**src/rtl/control_sequencer.sv**
```systemverilog
// Registered instruction decoder: combinational ID-stage branch/hazard controls,
// an ID/EX control register with bubble insertion, and an FSM that stretches mul.
module control_sequencer #(
  parameter int MUL_CYCLES   = 3,
  parameter bit ENABLE_SHIFT = 1'b1
) (
  input  logic       clk_i,
  input  logic       rst_i,
  input  logic       valid_i,
  input  logic [5:0] opcode_i,
  input  logic [5:0] funct_i,
  input  logic       stall_i,
  input  logic       flush_i,
  output logic       use_reg1_ctrl_o,
  output logic       use_reg2_ctrl_o,
  output logic       immed_ctrl_o,
  output logic [1:0] pc_mux_ctrl_o,
  output logic       flush_ctrl_o,
  output logic       reg_write_ctrl_o,
  output logic       mem_read_ctrl_o,
  output logic       mem_write_ctrl_o,
  output logic [2:0] alu_ctrl_o,
  output logic       use_shift_ctrl_o,
  output logic       use_sign_extend_ctrl_o,
  output logic       reg_write_addr2_ctrl_o,
  output logic       stall_o,
  output logic       illegal_o
);

  localparam logic [5:0] OP_RTYPE = 6'b000000;
  localparam logic [5:0] OP_LW    = 6'b100011;
  localparam logic [5:0] OP_SW    = 6'b101011;
  localparam logic [5:0] OP_ADDI  = 6'b001000;
  localparam logic [5:0] OP_BEQ   = 6'b000100;
  localparam logic [5:0] OP_J     = 6'b000010;

  localparam logic [5:0] F_ADD = 6'b100000;
  localparam logic [5:0] F_SUB = 6'b100010;
  localparam logic [5:0] F_AND = 6'b100100;
  localparam logic [5:0] F_OR  = 6'b100101;
  localparam logic [5:0] F_MUL = 6'b011000;
  localparam logic [5:0] F_SLL = 6'b000000;
  localparam logic [5:0] F_SRL = 6'b000010;

  localparam int CW = (MUL_CYCLES > 2) ? $clog2(MUL_CYCLES) : 1;
  localparam logic [CW-1:0] CNT_INIT = CW'((MUL_CYCLES > 1) ? MUL_CYCLES - 2 : 0);
  localparam bit MULTI_CYCLE = (MUL_CYCLES > 1);

  typedef enum logic {IDLE, MUL_BUSY} state_t;

  state_t        r_state, w_nextState;
  logic [CW-1:0] r_cnt, w_nextCnt;
  logic [8:0]    r_bundle;
  logic          r_illegal;

  logic       w_legal, w_regWrite, w_memRead, w_memWrite;
  logic [2:0] w_alu;
  logic       w_useShift, w_signExt, w_addr2, w_reg1, w_reg2;
  logic       w_isBeq, w_isJ, w_isMul;
  logic       w_busy, w_idGo, w_loadEn;
  logic [8:0] w_bundle;

  // Instruction decode; anything not matched leaves every field at 0.
  always_comb begin
    w_legal    = 1'b0;
    w_regWrite = 1'b0;
    w_memRead  = 1'b0;
    w_memWrite = 1'b0;
    w_alu      = 3'b000;
    w_useShift = 1'b0;
    w_signExt  = 1'b0;
    w_addr2    = 1'b0;
    w_reg1     = 1'b0;
    w_reg2     = 1'b0;
    w_isBeq    = 1'b0;
    w_isJ      = 1'b0;
    w_isMul    = 1'b0;
    if (opcode_i == OP_RTYPE) begin
      case (funct_i)
        F_ADD: begin w_legal = 1'b1; w_alu = 3'b000; end
        F_SUB: begin w_legal = 1'b1; w_alu = 3'b001; end
        F_AND: begin w_legal = 1'b1; w_alu = 3'b010; end
        F_OR:  begin w_legal = 1'b1; w_alu = 3'b011; end
        F_MUL: begin w_legal = 1'b1; w_alu = 3'b100; w_isMul = 1'b1; end
        F_SLL: if (ENABLE_SHIFT) begin w_legal = 1'b1; w_alu = 3'b101; w_useShift = 1'b1; end
        F_SRL: if (ENABLE_SHIFT) begin w_legal = 1'b1; w_alu = 3'b110; w_useShift = 1'b1; end
        default: ;
      endcase
      w_regWrite = w_legal;
      w_reg2     = w_legal;
      w_reg1     = w_legal & ~w_useShift;
    end else begin
      case (opcode_i)
        OP_LW:   begin w_legal = 1'b1; w_regWrite = 1'b1; w_memRead = 1'b1;
                       w_signExt = 1'b1; w_addr2 = 1'b1; w_reg1 = 1'b1; end
        OP_SW:   begin w_legal = 1'b1; w_memWrite = 1'b1; w_signExt = 1'b1;
                       w_reg1 = 1'b1; w_reg2 = 1'b1; end
        OP_ADDI: begin w_legal = 1'b1; w_regWrite = 1'b1; w_signExt = 1'b1;
                       w_addr2 = 1'b1; w_reg1 = 1'b1; end
        OP_BEQ:  begin w_legal = 1'b1; w_reg1 = 1'b1; w_reg2 = 1'b1; w_isBeq = 1'b1; end
        OP_J:    begin w_legal = 1'b1; w_isJ = 1'b1; end
        default: ;
      endcase
    end
  end

  assign w_busy   = (r_state == MUL_BUSY);
  assign w_idGo   = valid_i & ~stall_i & ~w_busy;
  assign w_loadEn = ~w_busy & valid_i & ~stall_i & ~flush_i & w_legal;
  assign w_bundle = {w_regWrite, w_memRead, w_memWrite, w_alu, w_useShift, w_signExt, w_addr2};

  assign use_reg1_ctrl_o = valid_i & w_reg1;
  assign use_reg2_ctrl_o = valid_i & w_reg2;
  assign immed_ctrl_o    = valid_i & w_isBeq;
  assign pc_mux_ctrl_o   = (w_idGo & w_isBeq) ? 2'b01 : ((w_idGo & w_isJ) ? 2'b10 : 2'b00);
  assign flush_ctrl_o    = w_idGo & (w_isBeq | w_isJ);

  always_comb begin
    w_nextState = r_state;
    w_nextCnt   = r_cnt;
    case (r_state)
      IDLE:
        if (MULTI_CYCLE && w_loadEn && w_isMul) begin
          w_nextState = MUL_BUSY;
          w_nextCnt   = CNT_INIT;
        end
      MUL_BUSY:
        if (r_cnt == '0) w_nextState = IDLE;
        else             w_nextCnt   = r_cnt - 1'b1;
      default: w_nextState = IDLE;
    endcase
  end

  always_ff @(posedge clk_i or posedge rst_i) begin
    if (rst_i) begin
      r_state <= IDLE;
      r_cnt   <= '0;
    end else begin
      r_state <= w_nextState;
      r_cnt   <= w_nextCnt;
    end
  end

  // Busy holds the mul bundle so the external stall/flush cannot disturb it.
  always_ff @(posedge clk_i or posedge rst_i) begin
    if (rst_i) begin
      r_bundle  <= '0;
      r_illegal <= 1'b0;
    end else if (w_busy) begin
      r_illegal <= 1'b0;
    end else if (flush_i || stall_i || !valid_i) begin
      r_bundle  <= '0;
      r_illegal <= 1'b0;
    end else if (!w_legal) begin
      r_bundle  <= '0;
      r_illegal <= 1'b1;
    end else begin
      r_bundle  <= w_bundle;
      r_illegal <= 1'b0;
    end
  end

  // Write-back only fires in the last mul cycle, once busy has dropped.
  assign reg_write_ctrl_o       = r_bundle[8] & ~w_busy;
  assign mem_read_ctrl_o        = r_bundle[7];
  assign mem_write_ctrl_o       = r_bundle[6];
  assign alu_ctrl_o             = r_bundle[5:3];
  assign use_shift_ctrl_o       = r_bundle[2];
  assign use_sign_extend_ctrl_o = r_bundle[1];
  assign reg_write_addr2_ctrl_o = r_bundle[0];
  assign stall_o                = w_busy;
  assign illegal_o              = r_illegal;

endmodule
```
**config.mk**
```make
export PLATFORM = asap7
export DESIGN_NAME = control_sequencer
export DESIGN_NICKNAME = d
export VERILOG_FILES = /design/src/rtl/control_sequencer.sv
export SDC_FILE = /design/constraint.sdc
export NUM_CORES = 1
export LEC_CHECK = 0
export BUFFER_PORTS_ARGS = -buffer_cell BUFx2_ASAP7_75t_R
export CORE_ASPECT_RATIO = 0.75
export CORE_MARGIN = 1
export CORE_UTILIZATION = 50
export CORNER = TC
export DETAILED_ROUTE_END_ITERATION = 8
export GPL_ROUTABILITY_DRIVEN = 0
export PLACE_DENSITY = 0.79
export SYNTH_ARGS = -nofsm -noshare
export SYNTH_HDL_FRONTEND = slang
export SYNTH_SLANG_ARGS = --single-unit
```
**constraint.sdc**
```tcl
# times in ps, capacitances in fF
create_clock -name clk_i -period 555 [get_ports clk_i]
set_input_delay 83.25 -clock clk_i [delete_from_list [all_inputs] [get_ports clk_i]]
set_output_delay 83.25 -clock clk_i [all_outputs]
set_load 2 [all_outputs]
```
==> impl_results.html, run 1 <==
<table>
<tr><th>Metric</th><th>Value</th></tr>
<tr><th colspan="2">Outcome</th></tr>
<tr><td>Status</td><td>finished clean</td></tr>
<tr><th colspan="2">Timing</th></tr>
<tr><td>Final period demand of the worst path</td><td>between 300 and 400 ps</td></tr>
<tr><td>Total negative slack</td><td>0 ps</td></tr>
<tr><td>Final setup violation count</td><td>0</td></tr>
<tr><td>Transition at the pin with the smallest max-transition slack</td><td>around 110 ps</td></tr>
<tr><td>Final cycle utilization of the critical path</td><td>0.636</td></tr>
<tr><td>Max-slew violation total from the final report</td><td>0</td></tr>
<tr><td>Relative slew margins</td><td>0.647</td></tr>
<tr><td>Hold violation count in the final report</td><td>0</td></tr>
<tr><td>Setup repair after global routing missed its margin</td><td>no</td></tr>
<tr><td>Achievable frequency</td><td>~2800 MHz</td></tr>
<tr><td>Final clock skew</td><td>around 2.5 ps</td></tr>
<tr><th colspan="2">Critical path</th></tr>
<tr><td>Source of the worst register-to-register timing path</td><td>stall_o$_DFF_PP0_</td></tr>
<tr><td>Worst R2R Path Depth</td><td>4</td></tr>
<tr><td>Kind of cell adding the most delay to the critical path</td><td>simple AND/OR/NAND/NOR gates</td></tr>
<tr><td>Termination of the worst setup path</td><td>use_reg1_ctrl_o</td></tr>
<tr><td>CP Cell Sequence</td><td>BUFx2 &gt; OR4x1 &gt; OR5x1 &gt; OAI21x1 &gt; AO22x2 &gt; BUFx2</td></tr>
<tr><td>Most numerous cell on the critical path</td><td>BUFx2</td></tr>
<tr><td>Largest fanout on the critical path</td><td>5</td></tr>
<tr><td>Capture instance of the worst register-to-register path</td><td>r_cnt[1]$_DFFE_PP0P_</td></tr>
<tr><td>Max stage delay on crit path</td><td>approximately 52 ps</td></tr>
<tr><td>Library cell contributing the largest single delay on the critical path</td><td>OR5x1</td></tr>
<tr><td>Setup CP Type</td><td>input pin to output pin</td></tr>
<tr><td>Crit path capture type</td><td>output pin</td></tr>
<tr><td>Setup crit start kind</td><td>input pin</td></tr>
<tr><td>Cell count along the critical path</td><td>6</td></tr>
<tr><td>Worst setup path startpoint</td><td>opcode_i[1]</td></tr>
<tr><td>R2R Setup Slk</td><td>293 ps</td></tr>
<tr><td>Data required, critical path</td><td>472 ps</td></tr>
<tr><td>Data arrival time of the worst path</td><td>270 ps</td></tr>
<tr><td>Worst path bufs/invs</td><td>2</td></tr>
<tr><th colspan="2">Detailed routing</th></tr>
<tr><td>Average routed wire per standard cell</td><td>1.43 um</td></tr>
<tr><td>Remaining routing DRC violations</td><td>0</td></tr>
<tr><td>Number of design-rule violations left by the first detailed-router iteration</td><td>24</td></tr>
<tr><td>Routed via count</td><td>about 1100</td></tr>
<tr><td>Total wirelength of the detailed-routed design</td><td>between 200 and 300 um</td></tr>
<tr><td>Average vias per placed instance</td><td>6.07</td></tr>
<tr><td>Antenna violation net count after detailed routing</td><td>0</td></tr>
<tr><td>Pre-Repair DR Iteration Count</td><td>2</td></tr>
<tr><th colspan="2">CTS</th></tr>
<tr><td>Inserted Clock Buffers</td><td>3</td></tr>
<tr><td>Clock root cell</td><td>BUFx2</td></tr>
<tr><td>Post-cts sizing count</td><td>0</td></tr>
<tr><td>Number of H-tree branching levels</td><td>1</td></tr>
<tr><td>Clock insertion delay at the later pin of the skew report</td><td>41 ps</td></tr>
<tr><td>Setup bufs post-CTS</td><td>0</td></tr>
<tr><td>Clock-pin slew reported for the worst setup and hold paths after clock tree synthesis</td><td>roughly 22 ps</td></tr>
<tr><td>Largest buffer count on any clock path</td><td>2</td></tr>
<tr><td>Number of sinks on the clock net</td><td>13</td></tr>
<tr><td>TritonCTS clock tree</td><td>done</td></tr>
<tr><td>Hold buffer count at cts</td><td>0</td></tr>
<tr><th colspan="2">GRT</th></tr>
<tr><td>Pin count of the biggest net entering global routing</td><td>14</td></tr>
<tr><td>GRT Total Usage</td><td>0.0653</td></tr>
<tr><td>Global-route wire length before repair</td><td>between 400 and 500 um</td></tr>
<tr><td>Total congestion overflow after global routing</td><td>0</td></tr>
<tr><td>Via count of the first global-routing pass</td><td>approximately 1100</td></tr>
<tr><th colspan="2">Synth</th></tr>
<tr><td>Post-Synthesis Cell Area</td><td>~14 um^2</td></tr>
<tr><td>Synthesis-stage register bit count</td><td>13</td></tr>
<tr><td>Yosys Warn Count</td><td>1</td></tr>
<tr><td>Cells after synthesis</td><td>around 110</td></tr>
<tr><td>Syn_area_per_cell</td><td>~0.13 um^2</td></tr>
<tr><td>Primary flip-flop cell chosen by synthesis mapping</td><td>DFFASRHQNx1</td></tr>
<tr><td>Unique masters post-synth</td><td>31</td></tr>
<tr><td>Proportion of synthesized chip area in sequential cells</td><td>0.364</td></tr>
<tr><td>Post-synthesis async set-or-reset flop share</td><td>1.00</td></tr>
<tr><th colspan="2">Floorplanning</th></tr>
<tr><td>Row Count</td><td>16</td></tr>
<tr><td>Full die area</td><td>52.1 um^2</td></tr>
<tr><td>Core box area</td><td>25.7 um^2</td></tr>
<tr><td>DIE WIDTH</td><td>approximately 8 um</td></tr>
<tr><td>I/O pins</td><td>34</td></tr>
<tr><td>Die boundary height</td><td>around 6.5 um</td></tr>
<tr><td>Starting density of the core</td><td>0.528</td></tr>
<tr><th colspan="2">Job</th></tr>
<tr><td>Number of max-capacitance violations reported</td><td>0</td></tr>
<tr><th colspan="2">Cells and area</th></tr>
<tr><td>Antenna Diode Count</td><td>0</td></tr>
<tr><td>Non-filler cells in the finished layout</td><td>about 180</td></tr>
<tr><td>Final nets</td><td>170</td></tr>
<tr><td>Area delta synth-&gt;final</td><td>26.3%</td></tr>
<tr><td>Filler Cells Inserted</td><td>154</td></tr>
<tr><td>Fraction of final layout cells sized beyond drive strength 1</td><td>0.388</td></tr>
<tr><th colspan="2">Place</th></tr>
<tr><td>Number of instances in the placed design</td><td>180</td></tr>
<tr><td>HPWL after detailed placement</td><td>about 230 um</td></tr>
<tr><td>Count of input and output buffers</td><td>33</td></tr>
<tr><th colspan="2">Power</th></tr>
<tr><td>Peak supply drop</td><td>about 0.00069 V</td></tr>
<tr><td>Leak</td><td>roughly 13 nW</td></tr>
<tr><td>Reported net switching power</td><td>approximately 0.015 mW</td></tr>
<tr><td>Total power per unit cell area</td><td>around 2400 nW/um^2</td></tr>
<tr><td>Clock share of power</td><td>0.382</td></tr>
<tr><td>Sequential fraction of design power</td><td>0.366</td></tr>
<tr><td>Fraction of power consumed by combinational cells</td><td>0.251</td></tr>
<tr><td>Total internal power</td><td>0.0267 mW</td></tr>
<tr><td>Switching power as a share of total power</td><td>0.356</td></tr>
<tr><th colspan="2">Worst hold path</th></tr>
<tr><td>Class of the most critical hold timing path</td><td>flip-flop to flip-flop</td></tr>
</table>
-- cells by family (layout without fill, tap and decap cells) --
logic type | Yosys count | in the layout | synth area share
simple gates | 40 | 40 | 0.283
buf+inv | 30 | 62 | 0.130
compound gates | 23 | 23 | 0.208
flops | 13 | 13 | 0.364
other cells | 1 | 13 | 0.00323
xor+xnor | 1 | 1 | 0.0118
-- worst min-delay path by stage --
stage                            start                       to  cells past startpoint
4_1_cts        r_bundle[7]$_DFFE_PP0N_  r_bundle[7]$_DFFE_PP0N_                      1
6_report       r_bundle[7]$_DFFE_PP0N_  r_bundle[7]$_DFFE_PP0N_                      1
5_1_grt        r_bundle[7]$_DFFE_PP0N_  r_bundle[7]$_DFFE_PP0N_                      1
2_1_floorplan  r_bundle[6]$_DFFE_PP0N_  r_bundle[6]$_DFFE_PP0N_                      1
3_5_place_dp   r_bundle[7]$_DFFE_PP0N_  r_bundle[7]$_DFFE_PP0N_                      1
3_3_place_gp   r_bundle[7]$_DFFE_PP0N_  r_bundle[7]$_DFFE_PP0N_                      1
-- metal layers --
metal | GRT usage | vias up | wire length, um
M6 | 0 | 0 | 0
M4 | 0.0202 | 19 | 25
M1 | - | 442 | -
M7 | 0 | - | 0
M5 | 0.0351 | 0 | 17
M3 | 0.124 | 77 | 119
M2 | 0.143 | 578 | 101
-- cells in the mapped netlist, types with 2 or more instances --
master	instances	area, um^2
OR3x1	4	0.350
NOR2x1	6	0.525
INVx1	24	1.05
AND3x1	3	0.262
OA21x2	3	0.306
AO22x1	2	0.262
AO21x1	4	0.350
AND2x2	6	0.525
AND5x1	3	0.350
OAI22x1	2	0.292
AO32x1	5	0.583
OA211x2	2	0.233
OR4x1	4	0.408
NAND2x1	4	0.350
OR2x2	6	0.525
DFFASRHQNx1	13	4.93
BUFx2	3	0.219
-- state kept, by name (all words and copies together), names as in the netlist --
| register | flops |
|---|---|
| illegal_o | 1 |
| r_bundle | 9 |
| r_cnt | 2 |
| stall_o | 1 |
-- final cells by class --
class                           count  area, um^2  share of cell area
Multi-Input combinational cell     64        6.81               0.398
Sequential cell                    13        4.93               0.288
Timing Repair Buffer               33        2.41               0.141
Inverter                           25        1.17              0.0682
Tap cell                           32       0.933              0.0546
Tie cell                           13       0.569              0.0332
Clock buffer                        4       0.292              0.0171
-- cell usage in the layout (no fill, tap or decap) --
master / count
AND3x1: 3
AOI22x1: 1
BUFx2: 37
OR2x2: 6
NAND2x1: 4
NOR3x1: 1
OR4x1: 4
AND5x1: 3
NAND3x1: 1
OAI22x1: 2
OA211x2: 2
AO221x2: 1
INVx1: 24
AO21x1: 4
AO32x1: 5
AND4x1: 1
AND2x2: 6
XNOR2x2: 1
NOR2x1: 6
DFFASRHQNx1: 13
AO22x2: 1
INVx6: 1
OA31x2: 1
OR3x1: 4
AO22x1: 2
TIEHIx1: 13
OR5x1: 1
OAI21x1: 1
OA21x2: 3
-- power groups by stage --
| stage | logic (mW) | registers (mW) | clock network, mW |
|---|---|---|---|
| final | 0.0104 | 0.0152 | 0.0158 |
| after global routing | 0.0109 | 0.0152 | 0.0168 |
| after CTS | 0.0103 | 0.0152 | 0.0160 |
| after detailed placement | 0.0103 | 0.0157 | 0 |
| after global placement | 0.0102 | 0.0157 | 0 |
| after floorplan | 0.00616 | 0.0157 | 0 |
-- through the flow --
step	utilization	setup WS [ps]	power, mW	instance area (um^2)	hold slack, ps
finish	0.666	202	0.0414	17.1	55.9
global placement	0.655	204	0.0258	16.8	56.4
floorplan	-	240	0.0218	14.1	54.0
global route	0.666	198	0.0429	17.1	57.6
CTS	0.666	203	0.0415	17.1	56.0
detailed placement	0.655	203	0.0260	16.8	57.0
Power figures use the tool's default switching activity.
==> run 2: changes to the inputs <==
- clock period: 555 -> 330 ps (I/O delays scaled with it)
==> impl_results.html, run 2 (same netlist as run 1, synthesis figures left out) <==
<table>
<tr><th>Metric</th><th>Value</th></tr>
<tr><th colspan="2">Timing</th></tr>
<tr><td>Total negative slack</td><td>0 ps (unchanged)</td></tr>
<tr><td>Final cycle utilization of the critical path</td><td>0.867</td></tr>
<tr><td>Final setup violation count</td><td>0 (unchanged)</td></tr>
<tr><td>Max-slew violation total from the final report</td><td>0 (unchanged)</td></tr>
<tr><td>Setup repair after global routing missed its margin</td><td>no</td></tr>
<tr><td>Final period demand of the worst path</td><td>286 ps</td></tr>
<tr><td>Worst-case hold slack</td><td>29.6 ps (-26.2 ps)</td></tr>
<tr><td>Hold violation count in the final report</td><td>0 (unchanged)</td></tr>
<tr><td>Achievable frequency</td><td>around 3500 MHz</td></tr>
<tr><td>Relative slew margins</td><td>0.657 (+0.00978)</td></tr>
<tr><td>Final clock skew</td><td>3.10 ps (+0.618 ps)</td></tr>
<tr><td>Transition at the pin with the smallest max-transition slack</td><td>110 ps (-3.13 ps)</td></tr>
<tr><th colspan="2">Detailed routing</th></tr>
<tr><td>Total wirelength of the detailed-routed design</td><td>266 um (+1.1%)</td></tr>
<tr><td>Average routed wire per standard cell</td><td>1.45 um (+1.1%)</td></tr>
<tr><td>Pre-Repair DR Iteration Count</td><td>2 (unchanged)</td></tr>
<tr><td>Average vias per placed instance</td><td>6.11 (+0.81%)</td></tr>
<tr><td>Number of design-rule violations left by the first detailed-router iteration</td><td>11 (-54%)</td></tr>
<tr><td>Routed via count</td><td>1125 (+0.81%)</td></tr>
<tr><td>Remaining routing DRC violations</td><td>0 (unchanged)</td></tr>
<tr><td>Antenna violation net count after detailed routing</td><td>0 (unchanged)</td></tr>
<tr><th colspan="2">CTS</th></tr>
<tr><td>Largest buffer count on any clock path</td><td>2 (unchanged)</td></tr>
<tr><td>Number of sinks on the clock net</td><td>13 (unchanged)</td></tr>
<tr><td>Post-cts sizing count</td><td>0 (unchanged)</td></tr>
<tr><td>Number of H-tree branching levels</td><td>1 (unchanged)</td></tr>
<tr><td>TritonCTS clock tree</td><td>done</td></tr>
<tr><td>Clock-pin slew reported for the worst setup and hold paths after clock tree synthesis</td><td>22 ps (about the same)</td></tr>
<tr><td>Setup bufs post-CTS</td><td>0 (unchanged)</td></tr>
<tr><td>Clock root cell</td><td>BUFx2</td></tr>
<tr><td>Hold buffer count at cts</td><td>0 (unchanged)</td></tr>
<tr><td>Clock insertion delay at the later pin of the skew report</td><td>41 ps (about the same)</td></tr>
<tr><td>Inserted Clock Buffers</td><td>3 (unchanged)</td></tr>
<tr><th colspan="2">Critical path</th></tr>
<tr><td>Data required, critical path</td><td>281 ps (-191 ps)</td></tr>
<tr><td>CP Cell Sequence</td><td>AND3x1 &gt; OA21x2 &gt; BUFx2</td></tr>
<tr><td>Setup crit start kind</td><td>flip-flop</td></tr>
<tr><td>Library cell contributing the largest single delay on the critical path</td><td>DFFASRHQNx1</td></tr>
<tr><td>Crit path capture type</td><td>output pin</td></tr>
<tr><td>Largest fanout on the critical path</td><td>9 (+4)</td></tr>
<tr><td>Max stage delay on crit path</td><td>101 ps (+49 ps)</td></tr>
<tr><td>Setup CP Type</td><td>flip-flop to output pin</td></tr>
<tr><td>Data arrival time of the worst path</td><td>236 ps (-33 ps)</td></tr>
<tr><th colspan="2">Outcome</th></tr>
<tr><td>Status</td><td>finished clean</td></tr>
<tr><th colspan="2">Floorplanning</th></tr>
<tr><td>DIE WIDTH</td><td>8.01 um (unchanged)</td></tr>
<tr><td>Die boundary height</td><td>6.51 um (unchanged)</td></tr>
<tr><td>Starting density of the core</td><td>0.528 (unchanged)</td></tr>
<tr><td>Full die area</td><td>52.1 um^2 (unchanged)</td></tr>
<tr><td>I/O pins</td><td>34 (unchanged)</td></tr>
<tr><td>Row Count</td><td>16 (unchanged)</td></tr>
<tr><td>Core box area</td><td>25.7 um^2 (unchanged)</td></tr>
<tr><th colspan="2">Cells and area</th></tr>
<tr><td>Commonest cells after routing, fill and taps aside</td><td>37 x BUFx2, 24 x INVx1, 13 x DFFASRHQNx1, 13 x TIEHIx1</td></tr>
<tr><td>Antenna Diode Count</td><td>0 (unchanged)</td></tr>
<tr><td>Fraction of final layout cells sized beyond drive strength 1</td><td>0.388 (unchanged)</td></tr>
<tr><td>Final nets</td><td>170 (unchanged)</td></tr>
<tr><td>Number of flip-flops in the largest register</td><td>9 (unchanged)</td></tr>
<tr><td>Largest registers in the final layout</td><td>r_bundle: 9 flops, r_cnt: 2 flops</td></tr>
<tr><td>Register ranked first by flip-flop count</td><td>r_bundle</td></tr>
<tr><td>Most common cell after layout, fill and taps aside</td><td>BUFx2</td></tr>
<tr><td>Utilization of the core after routing</td><td>0.666 (unchanged)</td></tr>
<tr><td>Filler Cells Inserted</td><td>156 (+1.3%)</td></tr>
<tr><td>Area delta synth-&gt;final</td><td>26.3% (unchanged)</td></tr>
<tr><td>Final cell area excluding filler cells</td><td>17.1 um^2 (unchanged)</td></tr>
<tr><th colspan="2">Job</th></tr>
<tr><td>Number of max-capacitance violations reported</td><td>0 (unchanged)</td></tr>
<tr><th colspan="2">Power</th></tr>
<tr><td>Leak</td><td>12.9 nW (unchanged)</td></tr>
<tr><td>Sum of internal, switching and leakage power</td><td>0.0699 mW (+69%)</td></tr>
<tr><td>Clock share of power</td><td>0.384 (+0.002)</td></tr>
<tr><td>Peak supply drop</td><td>0.00105 V (+52%)</td></tr>
<tr><td>Total power per unit cell area</td><td>4090 nW/um^2 (+69%)</td></tr>
<tr><td>Total internal power</td><td>0.0449 mW (+68%)</td></tr>
<tr><td>Sequential fraction of design power</td><td>0.365 (about the same)</td></tr>
<tr><td>Reported net switching power</td><td>0.0250 mW (+69%)</td></tr>
<tr><td>Switching power as a share of total power</td><td>0.357 (+0.00166)</td></tr>
<tr><td>Fraction of power consumed by combinational cells</td><td>0.251 (about the same)</td></tr>
<tr><th colspan="2">GRT</th></tr>
<tr><td>Via count of the first global-routing pass</td><td>1122 (+3.8%)</td></tr>
<tr><td>Global-route wire length before repair</td><td>455 um (+1.8%)</td></tr>
<tr><td>Total congestion overflow after global routing</td><td>0 (unchanged)</td></tr>
<tr><td>GRT Total Usage</td><td>0.0664 (+0.00113)</td></tr>
<tr><td>Pin count of the biggest net entering global routing</td><td>14 (unchanged)</td></tr>
<tr><th colspan="2">Place</th></tr>
<tr><td>HPWL after detailed placement</td><td>234 um (+1.8%)</td></tr>
<tr><td>Post-placement cell area</td><td>16.8 um^2 (unchanged)</td></tr>
<tr><td>Count of input and output buffers</td><td>33 (unchanged)</td></tr>
<tr><th colspan="2">Worst hold path</th></tr>
<tr><td>Class of the most critical hold timing path</td><td>input pin to asynchronous set/reset pin</td></tr>
</table>
run 2: cell counts in the layout (fill, tap and decap cells not counted):
Identical to the previous run, type by type.
run 2: critical path, delay by kind of cell (launching register included):
family	cells	cell delay, ps
compound gates	1	25
buf+inv	1	21
flops	1	101
simple gates	1	47
run 2: power by group through the flow:
stage	sequential [mW]	combinational [mW]	clock [mW]
2_1_floorplan	0.0264	0.0103	0
3_3_place_gp	0.0264	0.0171	0
3_5_place_dp	0.0264	0.0174	0
4_1_cts	0.0255	0.0174	0.0270
5_1_grt	0.0255	0.0185	0.0282
6_report	0.0255	0.0175	0.0268
run 2: layout make-up:
class / count / area [um^2] / area share
Multi-Input combinational cell: 64 / 6.81 / 0.398
Clock buffer: 4 / 0.292 / 0.0171
Sequential cell: 13 / 4.93 / 0.288
Inverter: 25 / 1.17 / 0.0682
Tie cell: 13 / 0.569 / 0.0332
Timing Repair Buffer: 33 / 2.41 / 0.141
Tap cell: 32 / 0.933 / 0.0546
run 2: layer usage:
metal	vias up	part of all wire	global-route usage	wire length, um
M7	-	0	0	0
M6	0	0	0	0
M5	0	0.060	0.0342	16
M4	20	0.098	0.0202	26
M3	76	0.45	0.129	121
M2	587	0.38	0.143	102
M1	442	-	-	-
run 2: through the flow:
step           setup WS, ps  instances
6_report               44.0        184
5_1_grt                35.8        184
4_1_cts                43.8        184
3_5_place_dp           45.0        180
3_3_place_gp           46.5        180
2_1_floorplan          82.9        120
run 2: worst paths after layout:
path	startpoint	to	slack, ps	depth (start not counted)
worst max-delay path	stall_o$_DFF_PP0_	flush_ctrl_o	44	3
worst min-delay path	rst_i	r_bundle[0]$_DFFE_PP0N_	30	2
worst max register to register	stall_o$_DFF_PP0_	r_cnt[1]$_DFFE_PP0P_	69	4
worst min register to register	r_bundle[7]$_DFFE_PP0N_	r_bundle[7]$_DFFE_PP0N_	56	1
max in group asynchronous	rst_i	stall_o$_DFF_PP0_	276	2
min in group clk_i	opcode_i[4]	r_bundle[7]$_DFFE_PP0N_	41	3
==> run 3: changes to the inputs <==
- CORE_UTILIZATION: 50 -> 51
- PLACE_DENSITY: 0.79 -> 0.8
==> impl_results.html, run 3 (same netlist as run 1, synthesis figures left out) <==
<table>
<tr><th>Metric</th><th>Value</th></tr>
<tr><th colspan="2">Cells and area</th></tr>
<tr><td>Antenna Diode Count</td><td>0 (unchanged)</td></tr>
<tr><td>Most common cell after layout, fill and taps aside</td><td>BUFx2</td></tr>
<tr><td>Largest registers in the final layout</td><td>r_bundle: 9 flops, r_cnt: 2 flops</td></tr>
<tr><td>Area delta synth-&gt;final</td><td>27.9%</td></tr>
<tr><td>Fraction of final layout cells sized beyond drive strength 1</td><td>0.392 (+0.00400)</td></tr>
<tr><td>Final nets</td><td>171 (+0.59%)</td></tr>
<tr><td>Commonest cells after routing, fill and taps aside</td><td>36 x BUFx2, 24 x INVx1, 13 x DFFASRHQNx1, 13 x TIEHIx1</td></tr>
<tr><td>Register ranked first by flip-flop count</td><td>r_bundle</td></tr>
<tr><td>Number of flip-flops in the largest register</td><td>9 (unchanged)</td></tr>
<tr><td>Final cell area excluding filler cells</td><td>17.3 um^2 (+1.3%)</td></tr>
<tr><td>Non-filler cells in the finished layout</td><td>185 (+0.54%)</td></tr>
<tr><td>Utilization of the core after routing</td><td>0.681 (+0.0147)</td></tr>
<tr><th colspan="2">Power</th></tr>
<tr><td>Leak</td><td>13.3 nW (+3.5%)</td></tr>
<tr><td>Peak supply drop</td><td>0.00272 V (+160%)</td></tr>
<tr><td>Total power per unit cell area</td><td>4640 nW/um^2 (+14%)</td></tr>
<tr><td>Sum of internal, switching and leakage power</td><td>0.0804 mW (+15%)</td></tr>
<tr><th colspan="2">Outcome</th></tr>
<tr><td>Status</td><td>finished clean</td></tr>
<tr><th colspan="2">Critical path</th></tr>
<tr><td>Data arrival time of the worst path</td><td>237 ps (about the same)</td></tr>
<tr><td>Capture instance of the worst register-to-register path</td><td>r_cnt[1]$_DFFE_PP0P_</td></tr>
<tr><td>Library cell contributing the largest single delay on the critical path</td><td>DFFASRHQNx1</td></tr>
<tr><td>Worst R2R Path Depth</td><td>4 (unchanged)</td></tr>
<tr><td>Max stage delay on crit path</td><td>78 ps (-23 ps)</td></tr>
<tr><td>Setup crit start kind</td><td>flip-flop</td></tr>
<tr><td>Worst path bufs/invs</td><td>2 (+1)</td></tr>
<tr><td>R2R Setup Slk</td><td>99 ps (+30 ps)</td></tr>
<tr><td>Source of the worst register-to-register timing path</td><td>stall_o$_DFF_PP0_</td></tr>
<tr><td>Data required, critical path</td><td>281 ps (about the same)</td></tr>
<tr><td>Crit path capture type</td><td>output pin</td></tr>
<tr><td>Setup CP Type</td><td>flip-flop to output pin</td></tr>
<tr><td>CP Cell Sequence</td><td>BUFx3 &gt; AND3x1 &gt; OA21x2 &gt; BUFx2</td></tr>
<tr><td>Kind of cell adding the most delay to the critical path</td><td>flip-flops</td></tr>
<tr><td>Largest fanout on the critical path</td><td>8 (-1)</td></tr>
<tr><th colspan="2">Detailed routing</th></tr>
<tr><td>Pre-Repair DR Iteration Count</td><td>3 (+1)</td></tr>
<tr><td>Total wirelength of the detailed-routed design</td><td>257 um (-3.4%)</td></tr>
<tr><td>Remaining routing DRC violations</td><td>0 (unchanged)</td></tr>
<tr><td>Antenna violation net count after detailed routing</td><td>0 (unchanged)</td></tr>
<tr><td>Number of design-rule violations left by the first detailed-router iteration</td><td>18 (+7)</td></tr>
<tr><td>Average vias per placed instance</td><td>5.97 (-2.4%)</td></tr>
<tr><td>Average routed wire per standard cell</td><td>1.39 um (-3.9%)</td></tr>
<tr><td>Routed via count</td><td>1104 (-1.9%)</td></tr>
<tr><th colspan="2">Timing</th></tr>
<tr><td>Final clock skew</td><td>3.29 ps (+0.182 ps)</td></tr>
<tr><td>Hold violation count in the final report</td><td>0 (unchanged)</td></tr>
<tr><td>Relative slew margins</td><td>0.665 (+0.00771)</td></tr>
<tr><td>Setup repair after global routing missed its margin</td><td>no</td></tr>
<tr><td>Achievable frequency</td><td>3490 MHz (-0.10%)</td></tr>
<tr><td>Worst-case hold slack</td><td>27.4 ps (-2.24 ps)</td></tr>
<tr><td>Total negative slack</td><td>0 ps (unchanged)</td></tr>
<tr><td>Max-slew violation total from the final report</td><td>0 (unchanged)</td></tr>
<tr><td>Final WS setup</td><td>43.7 ps (-0.289 ps)</td></tr>
<tr><td>Final period demand of the worst path</td><td>286 ps (+0.289 ps)</td></tr>
<tr><td>Transition at the pin with the smallest max-transition slack</td><td>107 ps (-2.47 ps)</td></tr>
<tr><td>Final setup violation count</td><td>0 (unchanged)</td></tr>
<tr><td>Final cycle utilization of the critical path</td><td>0.867 (+0.000876)</td></tr>
<tr><th colspan="2">Place</th></tr>
<tr><td>HPWL after detailed placement</td><td>222 um (-5.2%)</td></tr>
<tr><td>Post-placement cell area</td><td>16.9 um^2 (+0.52%)</td></tr>
<tr><td>Setup WS pre-CTS</td><td>44.3 ps (-0.662 ps)</td></tr>
<tr><td>Number of instances in the placed design</td><td>181 (+0.56%)</td></tr>
<tr><td>Count of input and output buffers</td><td>33 (unchanged)</td></tr>
<tr><th colspan="2">CTS</th></tr>
<tr><td>Largest buffer count on any clock path</td><td>2 (unchanged)</td></tr>
<tr><td>TritonCTS clock tree</td><td>done</td></tr>
<tr><td>Hold buffer count at cts</td><td>0 (unchanged)</td></tr>
<tr><td>Number of sinks on the clock net</td><td>13 (unchanged)</td></tr>
<tr><td>Number of H-tree branching levels</td><td>1 (unchanged)</td></tr>
<tr><td>Clock root cell</td><td>BUFx2</td></tr>
<tr><td>Clock insertion delay at the later pin of the skew report</td><td>42 ps (about the same)</td></tr>
<tr><td>Post-cts sizing count</td><td>0 (unchanged)</td></tr>
<tr><td>Clock-pin slew reported for the worst setup and hold paths after clock tree synthesis</td><td>25 ps (+3 ps)</td></tr>
<tr><td>Setup bufs post-CTS</td><td>0 (unchanged)</td></tr>
<tr><td>Inserted Clock Buffers</td><td>3 (unchanged)</td></tr>
<tr><th colspan="2">Floorplanning</th></tr>
<tr><td>Full die area</td><td>51.4 um^2 (-1.4%)</td></tr>
<tr><td>I/O pins</td><td>34 (unchanged)</td></tr>
<tr><td>DIE WIDTH</td><td>7.95 um (-0.74%)</td></tr>
<tr><td>Die boundary height</td><td>6.46 um (-0.68%)</td></tr>
<tr><td>Core box area</td><td>25.4 um^2 (-0.91%)</td></tr>
<tr><td>Row Count</td><td>16 (unchanged)</td></tr>
<tr><td>Starting density of the core</td><td>0.533 (+0.00484)</td></tr>
<tr><th colspan="2">GRT</th></tr>
<tr><td>Global-route wire length before repair</td><td>442 um (-2.9%)</td></tr>
<tr><td>Via count of the first global-routing pass</td><td>1070 (-4.6%)</td></tr>
<tr><td>Total congestion overflow after global routing</td><td>0 (unchanged)</td></tr>
<tr><td>Pin count of the biggest net entering global routing</td><td>14 (unchanged)</td></tr>
<tr><td>GRT Total Usage</td><td>0.0665 (+0.0000873)</td></tr>
<tr><th colspan="2">Job</th></tr>
<tr><td>Number of max-capacitance violations reported</td><td>0 (unchanged)</td></tr>
<tr><th colspan="2">Worst hold path</th></tr>
<tr><td>Class of the most critical hold timing path</td><td>input pin to asynchronous set/reset pin</td></tr>
</table>
[run 3: cell types whose count changed in the layout (fill, tap and decap cells not counted)]
cell,delta
BUFx2,-1
BUFx3,+1
BUFx10,+1
[run 3: report_power, final]
part           total (mW)  switching (mW)  internal, mW
Combinational      0.0174          0.0103       0.00713
Clock              0.0375          0.0156        0.0220
Sequential         0.0255       0.0000710        0.0254
[run 3: routing by layer]
metal / wire length, um / global-route usage / vias to the layer above
M1: - / - / 444
M2: 93 / 0.143 / 569
M3: 121 / 0.130 / 71
M4: 29 / 0.0251 / 20
M5: 13 / 0.0297 / 0
M6: 0 / 0 / 0
M7: 0 / 0 / -
[run 3: layout make-up]
type | instances | area [um^2]
tie cells | 13 | 0.569
flip-flops and latches | 13 | 4.93
multi-input cells | 64 | 6.81
well taps | 32 | 0.933
fillers | 166 | 8.11
repair buffers | 34 | 2.49
inverters | 25 | 1.17
clock buffers | 4 | 0.423
[run 3: how the worst max path moves through the flow]
stage,depth (start not counted),start,slack [ps],to
finish,4,stall_o$_DFF_PP0_,44,flush_ctrl_o
global placement,6,opcode_i[1],47,use_reg1_ctrl_o
detailed placement,6,opcode_i[1],44,use_reg1_ctrl_o
CTS,6,opcode_i[1],44,use_reg1_ctrl_o
floorplan,5,opcode_i[3],83,use_reg1_ctrl_o
global route,4,stall_o$_DFF_PP0_,39,flush_ctrl_o
[run 3: worst register-to-register path, stage by stage, from the launching register on]
cell	delay, ps
DFFASRHQNx1	78
INVx6	17
OR4x1	47
OR3x1	42
OA211x2	42
